File: config.mk
export PLATFORM = ihp-sg13g2
export DESIGN_NAME = sram_dp_be
export DESIGN_NICKNAME = d
export VERILOG_FILES = /design/src/rtl/sram_dp_be_pkg.sv /design/src/rtl/sram_dp_be_rd_pipe.sv /design/src/rtl/sram_dp_be.sv
export SDC_FILE = /design/constraint.sdc
export NUM_CORES = 1
export LEC_CHECK = 0
export BUFFER_PORTS_ARGS = -buffer_cell sg13g2_buf_1
export CORE_UTILIZATION = 35
export CTS_CLUSTER_DIAMETER = 150
export CTS_CLUSTER_SIZE = 6
export DETAILED_ROUTE_END_ITERATION = 12
export PLACE_DENSITY_LB_ADDON = 0.1
export SYNTH_ARGS = -nofsm -noshare
export SYNTH_HDL_FRONTEND = slang
export SYNTH_HIERARCHICAL = 1
export SYNTH_SLANG_ARGS = --single-unit
export TNS_END_PERCENT = 20
File: constraint.sdc
create_clock -name clk -period 2 [get_ports clk]
set_clock_uncertainty 0.1 [all_clocks]
set_input_delay 0.3 -clock clk [delete_from_list [all_inputs] [get_ports clk]]
set_output_delay 0.3 -clock clk [all_outputs]
set_load 0.1 [all_outputs]
File: src/rtl/sram_dp_be_pkg.sv
// Shared types, constants and the byte-lane merge used by the sram_dp_be
// array write path and its write-through read path.
package sram_pkg;

  typedef enum logic {
    IDLE  = 1'b0,
    CLEAR = 1'b1
  } state_e;

  localparam int RDW_OLD = 0;
  localparam int RDW_NEW = 1;

  // Widest word the merge helper handles; callers zero-extend into it.
  localparam int MAX_W  = 512;
  localparam int MAX_AW = $clog2(MAX_W);

  function automatic logic [MAX_W-1:0] be_merge(
    input logic [MAX_W-1:0] old_w,
    input logic [MAX_W-1:0] new_w,
    input logic [MAX_W-1:0] be,
    input int               byte_w
  );
    logic [MAX_W-1:0] res;
    int               lane;
    res = old_w;
    for (int i = 0; i < MAX_W; i++) begin
      lane = i / byte_w;
      if (be[lane[MAX_AW-1:0]]) res[i] = new_w[i];
    end
    return res;
  endfunction

endpackage

File: src/rtl/sram_dp_be_rd_pipe.sv
// Read-data pipeline for sram_dp_be: one or two registered stages, with the
// valid flag travelling alongside the data and data held between reads.
module sram_rd_pipe #(
  parameter int DATA_W = 16,
  parameter int RD_LAT = 1
) (
  input  logic              clk,
  input  logic              rst_n,
  input  logic              vld_i,
  input  logic [DATA_W-1:0] data_i,
  output logic              vld_o,
  output logic [DATA_W-1:0] data_o
);

  logic              vld_p0_q;
  logic [DATA_W-1:0] data_p0_q;

  // Stage p0: word captured on the edge that accepts the read
  always_ff @(posedge clk or negedge rst_n) begin
    if (!rst_n) begin
      vld_p0_q  <= 1'b0;
      data_p0_q <= '0;
    end else begin
      vld_p0_q <= vld_i;
      if (vld_i) data_p0_q <= data_i;
    end
  end

  if (RD_LAT == 2) begin : g_lat2
    logic              vld_p1_q;
    logic [DATA_W-1:0] data_p1_q;

    // Stage p1: extra output register
    always_ff @(posedge clk or negedge rst_n) begin
      if (!rst_n) begin
        vld_p1_q  <= 1'b0;
        data_p1_q <= '0;
      end else begin
        vld_p1_q <= vld_p0_q;
        if (vld_p0_q) data_p1_q <= data_p0_q;
      end
    end

    assign vld_o  = vld_p1_q;
    assign data_o = data_p1_q;
  end else begin : g_lat1
    assign vld_o  = vld_p0_q;
    assign data_o = data_p0_q;
  end

endmodule

File: src/rtl/sram_dp_be.sv
// Simple-dual-port SRAM with byte-enable writes, 1- or 2-cycle reads,
// selectable read-during-write result and a whole-array clear engine.
module sram_dp_be
  import sram_pkg::*;
#(
  parameter int DATA_W   = 16,
  parameter int BYTE_W   = 8,
  parameter int ADDR_W   = 4,
  parameter int RD_LAT   = 1,
  parameter int RDW_MODE = 0
) (
  input  logic                     clk,
  input  logic                     rst_n,
  input  logic                     clr_start,
  output logic                     clr_busy,
  input  logic                     wr_en,
  input  logic [ADDR_W-1:0]        wr_addr,
  input  logic [DATA_W/BYTE_W-1:0] wr_be,
  input  logic [DATA_W-1:0]        wr_data,
  input  logic                     rd_en,
  input  logic [ADDR_W-1:0]        rd_addr,
  output logic [DATA_W-1:0]        rd_data,
  output logic                     rd_valid
);

  localparam int NB    = DATA_W / BYTE_W;
  localparam int DEPTH = 2 ** ADDR_W;

  if (RD_LAT != 1 && RD_LAT != 2) begin : g_bad_rd_lat
    $error("sram_dp_be: RD_LAT must be 1 or 2");
  end

  if ((DATA_W % BYTE_W) != 0 || DATA_W > MAX_W) begin : g_bad_width
    $error("sram_dp_be: DATA_W must be a multiple of BYTE_W and fit the merge helper");
  end

  state_e            state_q;
  logic [ADDR_W-1:0] clr_cnt_q;
  logic              clr_busy_q;
  logic [DATA_W-1:0] mem_q [DEPTH];

  logic              wr_fire_d;
  logic              rd_fire_d;
  logic [DATA_W-1:0] wr_word_d;
  logic [DATA_W-1:0] rd_word_d;

  function automatic logic [DATA_W-1:0] merge_lanes(
    input logic [DATA_W-1:0] old_w,
    input logic [DATA_W-1:0] new_w,
    input logic [NB-1:0]     be
  );
    return DATA_W'(be_merge(MAX_W'(old_w), MAX_W'(new_w), MAX_W'(be), BYTE_W));
  endfunction

  // Clear FSM: busy is registered so it drops on the edge of the last clear write
  always_ff @(posedge clk or negedge rst_n) begin
    if (!rst_n) begin
      state_q    <= CLEAR;
      clr_cnt_q  <= '0;
      clr_busy_q <= 1'b1;
    end else begin
      case (state_q)
        IDLE: begin
          if (clr_start) begin
            state_q    <= CLEAR;
            clr_cnt_q  <= '0;
            clr_busy_q <= 1'b1;
          end
        end
        CLEAR: begin
          clr_cnt_q <= clr_cnt_q + ADDR_W'(1);
          if (clr_cnt_q == ADDR_W'(DEPTH - 1)) begin
            state_q    <= IDLE;
            clr_busy_q <= 1'b0;
          end
        end
        default: begin
          state_q    <= CLEAR;
          clr_cnt_q  <= '0;
          clr_busy_q <= 1'b1;
        end
      endcase
    end
  end

  always_comb begin
    wr_fire_d = wr_en && (state_q == IDLE);
    rd_fire_d = rd_en && (state_q == IDLE);
    wr_word_d = merge_lanes(mem_q[wr_addr], wr_data, wr_be);
    rd_word_d = mem_q[rd_addr];
    if (RDW_MODE == RDW_NEW && wr_fire_d && (wr_addr == rd_addr))
      rd_word_d = merge_lanes(mem_q[rd_addr], wr_data, wr_be);
  end

  // Storage is deliberately unreset; the clear engine owns initialisation
  always_ff @(posedge clk) begin
    if (state_q == CLEAR) mem_q[clr_cnt_q] <= '0;
    else if (wr_fire_d)   mem_q[wr_addr]   <= wr_word_d;
  end

  sram_rd_pipe #(
    .DATA_W (DATA_W),
    .RD_LAT (RD_LAT)
  ) u_rd_pipe (
    .clk    (clk),
    .rst_n  (rst_n),
    .vld_i  (rd_fire_d),
    .data_i (rd_word_d),
    .vld_o  (rd_valid),
    .data_o (rd_data)
  );

  assign clr_busy = clr_busy_q;

endmodule

==> summary.md <==
| Metric | Value |
|---|---|
| Pwr Density | `722 nW/µm²` |
| CTS tree | `done` |
| Mux contribution to synthesized area | `12.6%` |
| Most frequent cells in the layout | `279 x dfrbpq_1, 259 x inv_1, 256 x tiehi` |
| Total grt overflow | `0` |
| Worst reg2reg path startpoint | `state_q` |
| Clk buf depth | `3` |
| RSZ-0062 raised after global routing | `no` |
| Ys Warns | `4` |
| Critical path startpoint category | `register` |
| Largest net degree at the start of global routing | `9` |
| Max Cap Violations | `0` |
| Slew HR | `79.6%` |
| Crit Path Category | `reg2reg` |
| Max-fanout violation count | `0` |
| Crit Reg-Reg Endpoint | `mem_q[9][8]` |
| Worst skew pair latency | `0.28 ns` |
| Xor-xnor portion of the synthesized cell area | `0.0934%` |
| Drt initial violations | `668` |
| Simple-gate share of the synthesized area | `14.8%` |
| Detailed placement HPWL | `55.2 mm` |
| Initial DRT Pass Iterations | `5` |
| R2R Setup Slk | `0.28 ns` |
| Num CTS Buffers | `56` |
| Die Y | `333 µm` |
| CORE AREA | `87700 µm²` |
| Critical path destination | `mem_q[9][8]` |
| Nets | `2131` |
| # port buffers | `48` |
| Cells traversed along the worst timing path | `and2_1 -> buf_1 -> nand4_1 -> a21oi_2 -> o21ai_1` |
| Well Taps | `0` |
| CP peak stage delay | `0.41 ns` |
| Min cycle time layout | `1.72 ns` |
| WP data required | `2.04 ns` |
| Via density | `6.22` |
| Design area | `34500 µm²` |
| Critical path arrival | `1.76 ns` |
| Setup WS post-layout | `0.280 ns` |
| Final ANT Viol Nets | `0` |
| Share of cells above drive strength 1 | `7.57%` |
| Critical path launch point | `state_q` |
| Routed wire length | `72.3 mm` |
| Status | `complete, no violations` |
| Slowest CP cell | `nand4_1` |
| Cts hold-fix bufs | `0` |
| Final Cycle Share | `86.0%` |
| Min-delay worst type | `in2reg` |
| Area growth, synth to finish | `10.9%` |
| DRC violations left | `0` |
| Clk root buf | `buf_16` |
| Pleak | `3500 nW` |
| # clock sinks | `279` |
| FF+latch count, synth | `279` |
| Vias in the first global route | `13.7k` |
| Rows | `78` |
| Fmax | `0.582 GHz` |
| Wire length per cell | `34.4 µm` |
| Post-CTS Resized | `0` |
| Initial antenna violation count | `0` |
| Synthesized area | `31100 µm²` |
| Crit end category | `register` |
| Final setup fails | `0` |
| Syn_area_per_cell | `18.3 µm²` |
| Aggregate global-route resource usage | `8.51%` |
| Sequential share of the synthesized area | `44.0%` |
| Routed via count | `13.1k` |
| Worst-Margin Slew | `0.511 ns` |
| Most common cell after layout, fill and taps aside | `dfrbpq_1` |
| Mapped Cells | `1702` |
| Maximum vdd drop | `9.17 mV` |
| Worst slack at placement | `0.00521 ns` |
| Largest family of logic cells by synthesized area | `buffers and inverters` |
| Setup TNS | `0 ns` |
| Htree depth | `3` |
| Critical-path maximum fanout | `8` |
| Slew Viols, Final | `0` |
| Clock transition at the registers of the reported paths | `0.02 ns` |
| Setup Fix Bufs, Post-CTS | `0` |
| Initial Util | `35.4%` |
| DP Area | `31800 µm²` |
| Die area | `111000 µm²` |
| RD Place Congestion | `0.498` |
| Hold Path Cell Cnt | `2` |
| Netlist cell types | `38` |
| Num ports | `49` |
| Compound-Gate Fraction of Synth Area | `11.8%` |
| First-pass GRT wire length | `107 mm` |
| Die width | `333 µm` |
| Final Hold Vio Count | `0` |
| Reg2Reg Depth | `5` |
critical path: cells and delay by family, from the launching register on:
kind,cells,cell delay (ns)
flops,1,0.24
compound gates,2,0.49
buf+inv,1,0.16
simple gates,2,0.59
power breakdown:
group | switching, mW | internal, mW
logic | 4.17 | 3.24
clock network | 1.97 | 4.17
registers | 0.835 | 10.5
total | 6.97 | 17.9
routing by layer:
layer / share of wire, % / vias up / global-route usage (%) / routed length (µm)
Metal1: - / 6771 / - / -
Metal2: 49 / 6063 / 19.2 / 35400
Metal3: 49 / 237 / 15.1 / 35300
Metal4: 2.1 / 2 / 0.0878 / 1510
Metal5: 0.0042 / - / 0 / 3
synth_stat cells:
master | count | area share [%]
a21o_1 | 7 | 0.29
a21oi_1 | 14 | 0.41
a21oi_2 | 12 | 0.56
a221oi_1 | 96 | 4.5
a22oi_1 | 32 | 1.1
and2_1 | 4 | 0.12
and3_1 | 7 | 0.29
and3_2 | 1 | 0.041
and4_1 | 6 | 0.28
and4_2 | 6 | 0.32
buf_1 | 41 | 0.96
buf_16 | 11 | 1.6
buf_2 | 55 | 1.6
buf_4 | 51 | 2.4
buf_8 | 75 | 5.7
dfrbpq_1 | 279 | 44
inv_1 | 259 | 4.5
inv_2 | 1 | 0.023
mux2_1 | 74 | 4.3
mux2_2 | 6 | 0.39
mux4_1 | 64 | 7.8
nand2_1 | 36 | 0.84
nand2_2 | 1 | 0.035
nand2b_1 | 66 | 1.9
nand3_1 | 164 | 4.8
nand3b_1 | 53 | 2.2
nand4_1 | 16 | 0.56
nor2_1 | 22 | 0.51
nor2_2 | 1 | 0.035
nor2b_1 | 6 | 0.18
nor3_1 | 11 | 0.32
nor3_2 | 1 | 0.053
o21ai_1 | 169 | 4.9
or2_1 | 1 | 0.029
or3_1 | 19 | 0.78
or4_1 | 32 | 1.5
tiehi | 1 | 0.023
xor2_1 | 2 | 0.093
state kept, by name, summed over array words and instances (netlist names):
name / flops
clr_cnt_q: 4
u_rd_pipe/vld_o: 1
clr_busy: 1
state_q: 1
u_rd_pipe/data_o: 16
mem_q: 256
logic make-up (layout without fill, tap and decap cells):
family | after synthesis | after routing
AND/OR/NAND/NOR | 453 | 453
other | 1 | 257
XOR/XNOR | 2 | 2
AO/OA/AOI/OAI | 330 | 330
multiplexers | 144 | 144
buffers and inverters | 493 | 636
flip-flops | 279 | 279
stage by stage:
stage	power, mW	util (%)	hold WS [ns]	cells
final	24.9	39.3	0.137	2101
after CTS	25.0	39.3	0.0786	2100
after floorplan	17.6	-	0.176	1957
after global placement	18.7	36.3	0.187	2042
after global routing	26.1	39.3	0.108	2100
after detailed placement	18.8	36.3	0.189	2042
how the worst min path moves through the flow:
| stage | slack, ns | end | from |
|---|---|---|---|
| 2_1_floorplan | 0.18 | mem_q[3][10] | mem_q[3][10] |
| 3_3_place_gp | 0.19 | mem_q[3][4] | mem_q[3][4] |
| 3_5_place_dp | 0.19 | mem_q[0][1] | mem_q[0][1] |
| 4_1_cts | 0.08 | state_q | clr_start |
| 5_1_grt | 0.11 | state_q | clr_start |
| 6_report | 0.14 | state_q | clr_start |
final cells by class:
| class | count | area [µm²] |
|---|---|---|
| antenna | 1 | 5.44 |
| inverter | 260 | 1420 |
| sequential | 279 | 13700 |
| timing repair buffer | 318 | 2720 |
| tie | 256 | 1860 |
| clock buffer | 58 | 2610 |
| fill | 5478 | 53300 |
| multi-input combinational | 929 | 12200 |
No activity file was read; power rests on OpenSTA's default activity.
